## config.mk

```make
export PLATFORM = asap7
export DESIGN_NAME = cruce_n_vias
export DESIGN_NICKNAME = d
export VERILOG_FILES = /design/src/rtl/cruce_n_vias.sv
export SDC_FILE = /design/constraint.sdc
export NUM_CORES = 1
export LEC_CHECK = 0
export CORE_ASPECT_RATIO = 2
export CORE_UTILIZATION = 35
export CORNER = TC
export DETAILED_ROUTE_END_ITERATION = 16
export DONT_BUFFER_PORTS = 1
export GPL_ROUTABILITY_DRIVEN = 0
export PLACE_DENSITY = 0.61
export SYNTH_ARGS = -nofsm -noshare
export SYNTH_HDL_FRONTEND = slang
export SYNTH_SLANG_ARGS = --single-unit
```

## constraint.sdc

```tcl
# times in ps, capacitances in fF
create_clock -name clk -period 910 [get_ports clk]
set_input_delay 182 -clock clk [delete_from_list [all_inputs] [get_ports clk]]
set_output_delay 182 -clock clk [all_outputs]
set_load 2 [all_outputs]
```

## src/rtl/cruce_n_vias.sv

```systemverilog
`default_nettype none
// ============================================================================
//  Module   : cruce_n_vias
//  Purpose  : N-approach intersection controller with demand-driven green
//             extension, skipping of idle approaches and an all-red
//             pedestrian phase.
//  Ports    : clk          - single clock, rising edge
//             reset        - synchronous, active-low reset
//             enb          - advance enable (0 freezes the state machine)
//             sensor       - vehicle present on approach i (level)
//             peatonal_req - pedestrian request on approach i (pulse/level)
//             semaforo     - head i at [2i+1:2i]: 00 red, 01 yellow, 10 green
//             peatonal_ok  - pedestrian walk for approach i
//             via_activa   - index of the current or last-served approach
//  Revision : 1.0 - initial release
// ============================================================================
module cruce_n_vias #(
    parameter int N_VIAS      = 4,
    parameter int T_VERDE     = 4,
    parameter int T_VERDE_MAX = 8,
    parameter int T_AMARILLO  = 2,
    parameter int T_ROJO      = 1,
    parameter int T_PEATON    = 3
) (
    input  logic                      clk,
    input  logic                      reset,
    input  logic                      enb,
    input  logic [N_VIAS-1:0]         sensor,
    input  logic [N_VIAS-1:0]         peatonal_req,
    output logic [2*N_VIAS-1:0]       semaforo,
    output logic [N_VIAS-1:0]         peatonal_ok,
    output logic [$clog2(N_VIAS)-1:0] via_activa
);

    localparam int C_VIA_W = $clog2(N_VIAS);

    // Counter is sized to the longest phase.
    localparam int C_T_A   = (T_VERDE_MAX > T_AMARILLO) ? T_VERDE_MAX : T_AMARILLO;
    localparam int C_T_B   = (T_ROJO > T_PEATON) ? T_ROJO : T_PEATON;
    localparam int C_T_MAX = (C_T_A > C_T_B) ? C_T_A : C_T_B;
    localparam int C_CNT_W = $clog2(C_T_MAX + 1);

    localparam logic [C_CNT_W-1:0] C_FIN_VERDE_MIN = C_CNT_W'(T_VERDE - 1);
    localparam logic [C_CNT_W-1:0] C_FIN_VERDE_MAX = C_CNT_W'(T_VERDE_MAX - 1);
    localparam logic [C_CNT_W-1:0] C_FIN_AMARILLO  = C_CNT_W'(T_AMARILLO - 1);
    localparam logic [C_CNT_W-1:0] C_FIN_ROJO      = C_CNT_W'(T_ROJO - 1);
    localparam logic [C_CNT_W-1:0] C_FIN_PEATON    = C_CNT_W'(T_PEATON - 1);

    localparam logic [1:0] C_ST_TODO_ROJO = 2'd0;
    localparam logic [1:0] C_ST_VERDE     = 2'd1;
    localparam logic [1:0] C_ST_AMARILLO  = 2'd2;
    localparam logic [1:0] C_ST_PEATON    = 2'd3;

    logic [1:0]           r_state;
    logic [C_CNT_W-1:0]   r_cnt;
    logic [C_VIA_W-1:0]   r_via;
    logic [N_VIAS-1:0]    r_sensor;
    logic [N_VIAS-1:0]    r_ped_pend;
    logic [N_VIAS-1:0]    r_snap;

    logic [1:0]           w_state_nxt;
    logic [C_VIA_W-1:0]   w_via_nxt;
    logic [C_VIA_W-1:0]   w_via_sig;
    logic [N_VIAS-1:0]    w_sensor_otras;
    logic                 w_ped_any;
    logic                 w_dem;
    logic                 w_salto;
    logic                 w_entra_peaton;
    logic [N_VIAS-1:0]    w_snap_nxt;
    logic [N_VIAS-1:0]    w_ped_clr;
    logic [2*N_VIAS-1:0]  w_sem_nxt;
    logic [N_VIAS-1:0]    w_ok_nxt;

    // ------------------------------------------------------------------
    // Demand and next-approach selection (all from registered inputs)
    // ------------------------------------------------------------------
    always_comb begin
        w_sensor_otras = '0;
        for (int i = 0; i < N_VIAS; i++) begin
            w_sensor_otras[i] = r_sensor[i] & (C_VIA_W'(i) != r_via);
        end
    end

    assign w_ped_any = |r_ped_pend;
    assign w_dem     = (|w_sensor_otras) | w_ped_any;

    // Walk offsets from the farthest down to the nearest so the closest
    // approach with a waiting vehicle wins; offset N_VIAS is the current
    // approach itself, the last resort before the plain +1 fallback.
    always_comb begin
        w_via_sig = C_VIA_W'((int'(r_via) + 1) % N_VIAS);
        for (int k = N_VIAS; k >= 1; k--) begin
            if (r_sensor[C_VIA_W'((int'(r_via) + k) % N_VIAS)]) begin
                w_via_sig = C_VIA_W'((int'(r_via) + k) % N_VIAS);
            end
        end
    end

    // ------------------------------------------------------------------
    // Next-state logic
    // ------------------------------------------------------------------
    always_comb begin
        w_state_nxt = r_state;
        w_via_nxt   = r_via;
        if (enb) begin
            case (r_state)
                C_ST_TODO_ROJO: begin
                    if (r_cnt == C_FIN_ROJO) begin
                        if (w_ped_any) begin
                            w_state_nxt = C_ST_PEATON;
                        end else begin
                            w_state_nxt = C_ST_VERDE;
                            w_via_nxt   = w_via_sig;
                        end
                    end
                end
                C_ST_VERDE: begin
                    if (((r_cnt >= C_FIN_VERDE_MIN) && w_dem) ||
                        (r_cnt == C_FIN_VERDE_MAX)) begin
                        w_state_nxt = C_ST_AMARILLO;
                    end
                end
                C_ST_AMARILLO: begin
                    if (r_cnt == C_FIN_AMARILLO) begin
                        w_state_nxt = C_ST_TODO_ROJO;
                    end
                end
                C_ST_PEATON: begin
                    if (r_cnt == C_FIN_PEATON) begin
                        w_state_nxt = C_ST_VERDE;
                        w_via_nxt   = w_via_sig;
                    end
                end
                default: w_state_nxt = C_ST_TODO_ROJO;
            endcase
        end
    end

    assign w_salto        = (w_state_nxt != r_state);
    assign w_entra_peaton = w_salto && (w_state_nxt == C_ST_PEATON);
    assign w_snap_nxt     = w_entra_peaton ? r_ped_pend : r_snap;

    // The served bits are dropped from the pending latch at phase entry
    // rather than at exit: the walk output comes from the snapshot, so the
    // observable behaviour is the same, and any request arriving while the
    // phase runs (including on its exit edge) is kept for the next phase.
    assign w_ped_clr = w_entra_peaton ? r_ped_pend : '0;

    // ------------------------------------------------------------------
    // Output logic, computed from the next state so the outputs can be
    // registered and line up with the state they describe.
    // ------------------------------------------------------------------
    always_comb begin
        w_sem_nxt = '0;
        w_ok_nxt  = '0;
        for (int i = 0; i < N_VIAS; i++) begin
            if (C_VIA_W'(i) == w_via_nxt) begin
                if (w_state_nxt == C_ST_VERDE) begin
                    w_sem_nxt[2*i +: 2] = 2'b10;
                end else if (w_state_nxt == C_ST_AMARILLO) begin
                    w_sem_nxt[2*i +: 2] = 2'b01;
                end
            end
        end
        if (w_state_nxt == C_ST_PEATON) begin
            w_ok_nxt = w_snap_nxt;
        end
    end

    // ------------------------------------------------------------------
    // State register (frozen while enb=0)
    // ------------------------------------------------------------------
    always_ff @(posedge clk) begin
        if (!reset) begin
            r_state     <= C_ST_TODO_ROJO;
            r_cnt       <= '0;
            r_via       <= C_VIA_W'(N_VIAS - 1);
            r_snap      <= '0;
            semaforo    <= '0;
            peatonal_ok <= '0;
        end else if (enb) begin
            r_state     <= w_state_nxt;
            r_cnt       <= w_salto ? '0 : r_cnt + 1'b1;
            r_via       <= w_via_nxt;
            r_snap      <= w_snap_nxt;
            semaforo    <= w_sem_nxt;
            peatonal_ok <= w_ok_nxt;
        end
    end

    // Input capture runs regardless of enb; a same-cycle set beats the clear.
    always_ff @(posedge clk) begin
        if (!reset) begin
            r_sensor   <= '0;
            r_ped_pend <= '0;
        end else begin
            r_sensor   <= sensor;
            r_ped_pend <= (r_ped_pend & ~w_ped_clr) | peatonal_req;
        end
    end

    assign via_activa = r_via;

endmodule
`default_nettype wire

```

==> After elaboration in Yosys (flattened, before gate mapping) <==
Index checks and enable logic that the tools add are counted.
{ "word_totals": {"register_bits": 32, "output_inout_bits": 14} }
{ "op_classes": {"add_sub_neg": 5, "reduce_logical": 9, "bitwise": 8, "order_cmp": 5, "n_eq_ne": 16, "muxes": 38} }
{ "op_table": {"columns": ["op", "count"], "rows": [
  ["2-bit two-way mux", 19],
  ["2-bit by 4-bit < comparator with 1-bit output (second input constant)", 4],
  ["4-bit two-way mux", 4],
  ["1-bit two-way mux", 9],
  ["1-bit binary-select mux with 2-bit select", 4],
  ["2-bit equality test (second input constant)", 4],
  ["2-bit case mux with 4 select lines", 1],
  ["4-bit OR reduction", 2],
  ["2-bit by 1-bit adder with 2-bit output (second input constant)", 2],
  ["2-bit adder (second input constant)", 2],
  ["4-bit by 1-bit adder with 4-bit output (second input constant)", 1],
  ["1-bit AND", 4],
  ["4-bit AND", 1],
  ["2-bit by 1-bit equality test with 1-bit output (second input constant)", 2],
  ["2-bit equality test (first input constant)", 2],
  ["4-bit by 1-bit equality test with 1-bit output (second input constant)", 1],
  ["4-bit by 2-bit equality test with 1-bit output (second input constant)", 1],
  ["4-bit by 3-bit equality test with 1-bit output (second input constant)", 1],
  ["4-bit by 2-bit greater-or-equal comparator with 1-bit output (second input constant)", 1],
  ["2-bit zero test", 2],
  ["4-bit zero test", 1],
  ["2-bit != test (first input constant)", 2],
  ["4-bit NOT", 1],
  ["4-bit bitwise OR", 1],
  ["8 further kinds", 9]
]} }

==> Longest topological paths before layout <==
Gate-level depths: netlist of run 1.
{ "depth": {"depth_word": 15, "mapped_depth": 9, "mapped_depth_nobuf": 7} }

==> Worst setup path before layout of run 1 <==
Ideal clock, no wire load.
{ "synth_path": {"path_kind": "input port to flip-flop", "start": "in enb", "end": "reg peatonal_ok[3]", "path_stages": 7, "n_path_buf": 1, "slack_ps": 518.5, "required_time_ps": 889.7, "arrival_ps": 371.2, "setup_ps": 20.3, "path_cell_list": "INVx1 OR3x1 OR4x1 AOI21x1 BUFx6f AO21x1 AO32x2"} }
{ "synth_between": {"elab_chain_len": 5, "elab_cells_between_ends": 6} }
{ "synth_rtl": {"columns": ["item", "line_no", "source"], "rows": [
  ["start, declared", "27", "input logic enb,"],
  ["2-bit two-way mux", "105", "if (enb) begin"],
  ["2-bit != test or 2-bit equality test (tied branches)", "139, 140, 165", null],
  ["1-bit logical AND", "140", "assign w_entra_peaton = w_salto && (w_state_nxt == C_ST_PEATON);"],
  ["4-bit two-way mux", "141", "assign w_snap_nxt = w_entra_peaton ? r_ped_pend : r_snap;"],
  ["4-bit two-way mux", "165", "if (w_state_nxt == C_ST_PEATON) begin"],
  ["end signal, assigned", "187", "peatonal_ok <= w_ok_nxt;"],
  ["end, declared", "31", "output logic [N_VIAS-1:0] peatonal_ok,"]
]} }
Parallel ways exist; a longest one is shown, timed or not.
A chain may end at the register's enable or synchronous reset.

==> Final worst setup path of run 1 <==
Same ends and word-level chain as after synthesis.

==> impl_metrics.yaml, run 1 <==
drt:
  drc: 0
  dr.pass1.iters: 3
  vias: 1687
  wirelength_um: 468
  antenna_left: 0
  via_per_inst: 5.84
  drt_iter0_drc: 31
  wire_per_inst_um: 1.62
layout:
  drive_gt1_frac: 0.249
  syn2layout_area_growth_pct: 7.97
  finalNonFillerCells: 289
  final_area_um2: 28.0
  finalNetCount: 211
  nFillCells: 369
  diodes: 0
  fin_util: 0.390
synth:
  syn-num-nets: 217
  ys_seq_area_frac: 0.359
  synth_comb_area_leader: "compound AO/OA/AOI/OAI gates"
  synth-simple-area-share: 0.232
  yosys.area.top_type: "DFFHQNx1"
  yosys-top-cells-count: "DFFHQNx1, INVx1, AO21x1"
  synth_cells: 206
  synth-adder-area-share: 0
  synth_most_common_cell: "DFFHQNx1"
  synth_compound_area_frac: 0.270
  synth-seq-cells: 32
  synth.distinct_cells: 39
  synth_area_per_cell_um2: 0.126
  synth_top_area_frac: 0.359
  yosysWarnings: 1
  synth_area_leaders: "DFFHQNx1, AO21x1, INVx1, AO32x1, AOI21x1"
  synth_area_um2: 26.0
  ys_async_sr_fraction: 0
  ys_dominant_reg_cell: "DFFHQNx1"
  synth-xor-area-share: 0.0185
place:
  port_buffers: 0
  dp_cells: 281
  place_area_um2: 27.0
  hpwl_um: 384
sta:
  fmax_mhz: 2780
  hold_viol_final: 0
  setup_viol: 0
  relSlewSlack: 0.677
  slew_violations: 0
  tns_ps: 0
  grt_setup_unrepaired: "no"
  clock_skew_ps: 2.86
  final.min_clock_period_ps: 360
  finalCritPeriodShare: 0.396
  max_slew.worst_pin.slew_ps: 103
  hold_ws_ps: 72.4
cts:
  clkTransAtPathRegs_ps: 19
  clock_latency_ps: 55
  clockBufferDepth: 2
  cts_buffers: 5
  postCtsResizedCells: 0
  cts_hold_buffers: 0
  root_buffer: "BUFx4"
  cts_sinks: 32
  htree_levels: 2
  post-cts-setup-buffer-count: 0
  cts_tree: "built"
die:
  coreArea_um2: 71.9
  start_util: 0.361
  die_w_um: 8.09
  fp-row-count: 44
  dieHeight_um: 14.2
  die_area_um2: 115
  pin_count: 25
global_routing:
  grt.overflow.total: 0
  grt_pass1_wl_um: 758
  grt_pass1_vias: 1654
  track_usage: 0.0537
  grt_start_max_net_pins: 21
setup_path:
  cp_max_fo: 12
  start_kind: "input pin"
  critPathArrivalTime_ps: 402
  critPathCaptureType: "flip-flop"
  required_ps: 952
  crit_type: "in2reg"
power_and_ir_drop:
  internal_power_w: 0.0000819
  leakage_nw: 22.1
  powerDensity_nw_per_um2: 4190
  p_clk_frac: 0.299
  switching_share: 0.303
  seq_power_share: 0.437
  combPwrFrac: 0.265
  switchingPower_w: 0.0000355
  peakVddDrop_mv: 0.648
run_status:
  outcome: "finished, final reports clean"
flow_run:
  drv_cap: 0
worst_hold_path:
  worstHoldPathType: "reg2reg"
[cell usage in the layout (no fill, tap or decap), types with 2 or more instances in the layout]
cell,n
OA21x2,5
INVx1,30
AND2x2,11
AOI22x1,2
AND3x2,4
AND4x1,2
INVx2,2
AO21x1,20
NAND2x1,11
OA211x2,4
OAI21x1,4
DFFHQNx1,32
NAND3x1,4
AOI21x1,9
OR4x1,2
NOR2x1,6
AND3x1,11
XNOR2x2,2
OR3x1,5
AO32x1,10
BUFx10,2
BUFx4,5
OR2x2,3
[logic make-up (layout without fill, tap and decap cells)]
family | count (synthesis) | in the layout
and+or+nand+nor | 62 | 62
xor gates and xnor gates | 3 | 3
DFF | 32 | 32
buffers and inverters | 47 | 42
AOI/OAI and AO/OA | 62 | 62
[per-stage QoR]
stage                     setup slack [ps]  power (W)
final                                  550   0.000117
after global routing                   545   0.000121
after floorplan                        519  0.0000860
after CTS                              551   0.000118
after global placement                 490  0.0000838
after detailed placement               488  0.0000840
[layer usage]
metal  up-vias  GRT usage  routed length (um)
M7           -          0                   0
M6           0          0                   0
M5           0     0.0298                  30
M4          21     0.0229                  32
M3          65      0.126                 264
M2         914     0.0810                 141
M1         687          -                   -
[worst paths after layout]
| check | start | endpoint | slack (ps) | depth (start not counted) |
|---|---|---|---|---|
| worst max register to register | r_cnt[0] | peatonal_ok[3] | 567 | 7 |
| worst max-delay path | enb | peatonal_ok[3] | 550 | 6 |
| worst min-delay path | r_ped_pend[1] | r_ped_pend[1] | 72 | 2 |
| worst min register to register | r_ped_pend[1] | r_ped_pend[1] | 72 | 2 |
[flip-flops by register name, summed over array words and instances, names as in the netlist]
signal       cells
semaforo         8
peatonal_ok      4
r_cnt            4
r_ped_pend       4
r_sensor         4
r_snap           4
r_state          2
via_activa       2
[worst max-delay path: stages]
cell and delay, ps:
INVx1 19, OR3x1 34, OR4x1 46, AOI21x1 53, AO21x1 36, AO32x2 29
[area by class of cell]
class | count | area, um2 | area share
inverter | 34 | 1.60 | 0.0572
clock buffer | 8 | 1.04 | 0.0369
multi-input combinational | 127 | 13.5 | 0.482
sequential | 32 | 9.33 | 0.333
tap | 88 | 2.57 | 0.0915
[power groups by stage]
stage	Sequential (W)	Clock (W)	Combinational, W
after floorplan	0.0000508	0	0.0000352
after global placement	0.0000529	0	0.0000309
after detailed placement	0.0000529	0	0.0000311
after CTS	0.0000513	0.0000356	0.0000312
after global routing	0.0000515	0.0000367	0.0000327
final	0.0000513	0.0000351	0.0000311
No activity file was read; power rests on OpenSTA's default activity.
==> run 2: changes to the inputs <==
clock period = 371 ps   (was 910 ps; I/O delays follow)
==> impl_metrics.yaml, run 2 (synthesis gave the netlist of run 1 again) <==
layout:
  diodes: 0
  mostFrequentLayoutCells: "DFFHQNx1, INVx1, AO21x1"
  final_area_um2: 28.0
  drive_gt1_frac: 0.260
  syn2layout_area_growth_pct: 7.97
  final_common_cell: "DFFHQNx1"
  top_register: "semaforo"
  finalNetCount: 214
  largest_register_ffs: 8
cts:
  root_buffer: "BUFx4"
  post-cts-setup-buffer-count: 0
  cts_sinks: 32
  postCtsResizedCells: 0
  cts_hold_buffers: 0
  htree_levels: 2
  cts_buffers: 5
  cts_tree: "built"
  clkTransAtPathRegs_ps: 19
  clockBufferDepth: 2
  clock_latency_ps: 54
power_and_ir_drop:
  switchingPower_w: 0.0000855
  seq_power_share: 0.455
  switching_share: 0.315
  peakVddDrop_mv: 1.68
  powerDensity_nw_per_um2: 9670
  p_clk_frac: 0.248
  combPwrFrac: 0.297
  internal_power_w: 0.000186
  leakage_nw: 22.1
sta:
  clock_skew_ps: 3.03
  finalCritPeriodShare: 0.878
  fmax_mhz: 3070
  grt_setup_unrepaired: "no"
  setup_viol: 0
  max_slew.worst_pin.slew_ps: 85.9
  tns_ps: 0
  slew_violations: 0
  hold_viol_final: 0
  relSlewSlack: 0.732
  final.min_clock_period_ps: 326
die:
  dieHeight_um: 14.2
  start_util: 0.361
  die_area_um2: 115
  fp-row-count: 44
  pin_count: 25
  coreArea_um2: 71.9
  die_w_um: 8.09
setup_path:
  rr_worst_depth: 8
  cp_max_fo: 8
  timing.rr.start: "via_activa[1]"
  start_kind: "flip-flop"
  critPathArrivalTime_ps: 376
  required_ps: 421
  critPathCaptureType: "flip-flop"
  critPathLaunch: "via_activa[1]"
  crit_type: "reg2reg"
  r2r_setup_slack_ps: 45
  rr_endpoint: "peatonal_ok[1]"
place:
  place_area_um2: 27.3
  hpwl_um: 366
  port_buffers: 0
global_routing:
  track_usage: 0.0516
  grt_pass1_vias: 1636
  grt_pass1_wl_um: 726
  grt.overflow.total: 0
  grt_start_max_net_pins: 21
worst_hold_path:
  worstHoldPathType: "in2reg"
  hold_end: "via_activa[0]"
  holdPathStages: 1
  hold_path.startpoint: "reset"
drt:
  vias: 1680
  wire_per_inst_um: 1.55
  drc: 0
  dr.pass1.iters: 3
  antenna_left: 0
  drt_iter0_drc: 29
  via_per_inst: 5.75
  wirelength_um: 453
flow_run:
  drv_cap: 0
run_status:
  outcome: "finished, final reports clean"
## run 2: cell types whose count changed in the layout (fill, tap and decap cells not counted)
cell / before / now
BUFx10: 2 / 0
BUFx2: 0 / 2
BUFx3: 0 / 3
## run 2: cell type report
class                   count  area [um2]
fillers                   383        43.8
multi-input cells         127        13.5
flip-flops and latches     32        9.33
well taps                  88        2.57
inverters                  34        1.60
clock buffers               8       0.773
repair buffers              3       0.262
## run 2: critical path, stage by stage (launching register included)
cell and delay (ps):
DFFHQNx1 85, NOR2x1 28, OA21x2 32, NOR3x1 16
OR4x1 43, AOI21x1 35, BUFx3 35, NAND3x1 14
AO32x1 33
## run 2: per-stage QoR
step | setup slack, ps | utilization | cells | hold WS (ps) | power [W]
after floorplan | 58.4 | - | 206 | 69.3 | 0.000211
after global placement | 51.1 | 0.379 | 284 | 71.3 | 0.000208
after detailed placement | 49.4 | 0.379 | 284 | 72.3 | 0.000208
after CTS | 45.0 | 0.390 | 292 | 12.2 | 0.000273
after global routing | 32.2 | 0.390 | 292 | 10.6 | 0.000281
final | 45.1 | 0.390 | 292 | 13.8 | 0.000271
## run 2: layer usage
| metal | wire (um) | part of all wire | vias up | global-route usage |
|---|---|---|---|---|
| M1 | - | - | 693 | - |
| M2 | 138 | 0.30 | 900 | 0.0739 |
| M3 | 252 | 0.56 | 65 | 0.123 |
| M4 | 30 | 0.066 | 22 | 0.0215 |
| M5 | 31 | 0.068 | 0 | 0.0306 |
| M6 | 0 | 0 | 0 | 0 |
| M7 | 0 | 0 | - | 0 |
## run 2: how the worst max path moves through the flow
stage                endpoint  cells after the start
2_1_floorplan  peatonal_ok[3]                      8
3_3_place_gp   peatonal_ok[2]                      8
3_5_place_dp   peatonal_ok[2]                      8
4_1_cts        peatonal_ok[2]                      8
5_1_grt        peatonal_ok[2]                      8
6_report       peatonal_ok[1]                      8
## run 2: power groups by stage
stage	Combinational, W	Clock [W]	Sequential [W]
floorplan	0.0000863	0	0.000125
finish	0.0000805	0.0000673	0.000124
detailed placement	0.0000806	0	0.000128
global route	0.0000848	0.0000719	0.000124
CTS	0.0000809	0.0000690	0.000124
global placement	0.0000808	0	0.000128
==> run 3: changes to the inputs <==
PLACE_DENSITY = 0.63   (was 0.61)
clock period = 280 ps   (was 371 ps; I/O delays follow)
==> impl_metrics.yaml, run 3 (synthesis gave the netlist of run 1 again) <==
setup_path:
  timing.rr.start: "r_cnt[1]"
  r2r_setup_slack_ps: -21
  critPathCaptureType: "flip-flop"
  critPathLaunch: "r_cnt[1]"
  crit_type: "reg2reg"
  cp_max_fo: 6
  start_kind: "flip-flop"
  required_ps: 330
  critPathArrivalTime_ps: 351
layout:
  top_register: "semaforo"
  final_common_cell: "BUFx3"
  finalNonFillerCells: 338
  diodes: 0
  finalNetCount: 260
  mostFrequentLayoutCells: "BUFx3, INVx1, DFFHQNx1"
  syn2layout_area_growth_pct: 25.3
  largest_register_ffs: 8
  drive_gt1_frac: 0.424
place:
  dp_slack_ps: -30.2
  dp_cells: 316
  hpwl_um: 396
  port_buffers: 0
cts:
  root_buffer: "BUFx4"
  htree_levels: 2
  clock_latency_ps: 54
  cts_sinks: 32
  cts_buffers: 5
  cts_tree: "built"
  clkTransAtPathRegs_ps: 20
  clockBufferDepth: 2
sta:
  finalWorstSetupSlack_ps: -21.4
  grt_setup_unrepaired: "yes"
  final.min_clock_period_ps: 301
  max_slew.worst_pin.slew_ps: 67.7
  clock_skew_ps: 2.74
  fmax_mhz: 3320
  setup_viol: 22
  finalCritPeriodShare: 1.08
  relSlewSlack: 0.789
  slew_violations: 0
  tns_ps: -229
  hold_viol_final: 0
global_routing:
  grt_pass1_wl_um: 823
  grt_pass1_vias: 1863
  track_usage: 0.0588
  grt_start_max_net_pins: 20
  grt.overflow.total: 0
power_and_ir_drop:
  power_w: 0.000396
  combPwrFrac: 0.364
  internal_power_w: 0.000273
  switching_share: 0.310
  leakage_nw: 29.3
  peakVddDrop_mv: 2.18
  seq_power_share: 0.410
  powerDensity_nw_per_um2: 12200
  p_clk_frac: 0.226
  switchingPower_w: 0.000123
die:
  fp-row-count: 44
  start_util: 0.361
  coreArea_um2: 71.9
  pin_count: 25
  die_area_um2: 115
  dieHeight_um: 14.2
  die_w_um: 8.09
worst_hold_path:
  hold_path.startpoint: "peatonal_req[1]"
  worstHoldPathType: "in2reg"
drt:
  via_per_inst: 5.46
  dr.pass1.iters: 2
  wirelength_um: 513
  wire_per_inst_um: 1.52
  drc: 0
  antenna_left: 0
  vias: 1847
  drt_iter0_drc: 26
run_status:
  outcome: "complete, but fails checks"
  violations: "setup timing"
flow_run:
  drv_cap: 0
-- run 3: path summary, 6_finish.rpt --
kind	depth (start not counted)	endpoint
setup / recovery	8	peatonal_ok[3]
hold / removal	2	r_ped_pend[1]
setup reg to reg	8	peatonal_ok[3]
hold reg to reg	2	peatonal_ok[1]
-- run 3: stage by stage --
stage,util,cell area (um2),hold slack (ps)
finish,0.453,32.5,2.87
global route,0.453,32.5,0.355
CTS,0.439,31.6,0.171
detailed placement,0.420,30.2,57.0
global placement,0.420,30.2,56.8
floorplan,-,26.0,61.1
-- run 3: final cells by class --
type / instances / area [um2]
multi-input cells: 128 / 14.0
fillers: 375 / 39.3
clock buffers: 8 / 0.773
flip-flops and latches: 32 / 9.37
repair buffers: 48 / 4.20
inverters: 34 / 1.60
well taps: 88 / 2.57
-- run 3: power groups by stage --
| stage | clock, W | sequential [W] | combinational [W] |
|---|---|---|---|
| global placement | 0 | 0.000167 | 0.000128 |
| CTS | 0.0000920 | 0.000162 | 0.000137 |
| global route | 0.0000958 | 0.000163 | 0.000151 |
| finish | 0.0000895 | 0.000162 | 0.000144 |
| detailed placement | 0 | 0.000167 | 0.000129 |
| floorplan | 0 | 0.000165 | 0.000115 |
-- run 3: routing by layer --
metal / routed length [um] / vias to the layer above / track usage
M2: 154 / 985 / 0.0877
M4: 26 / 23 / 0.0211
M5: 27 / 0 / 0.0302
M6: 0 / 0 / 0
M1: - / 788 / -
M7: 0 / - / 0
M3: 305 / 51 / 0.144
-- run 3: critical path, cell delays in order (launching register included) --
cell      delay (ps)
DFFHQNx1          67
BUFx3             31
AND3x4            29
NAND2x2           15
OAI21x1           13
AO21x2            33
OA22x2            41
AO21x1            28
AO32x2            37
-- run 3: repair_timing --
| action | CTS | global route |
|---|---|---|
| setup endpoints to repair | 22 | 24 |
| cloned | 1 | 0 |
| hold buffers | 2 | 4 |
| gates resized for setup | 5 | 4 |
| hold endpoints to repair | 3 | 4 |
| setup buffers | 3 | 4 |
| pin swaps | 10 | 12 |
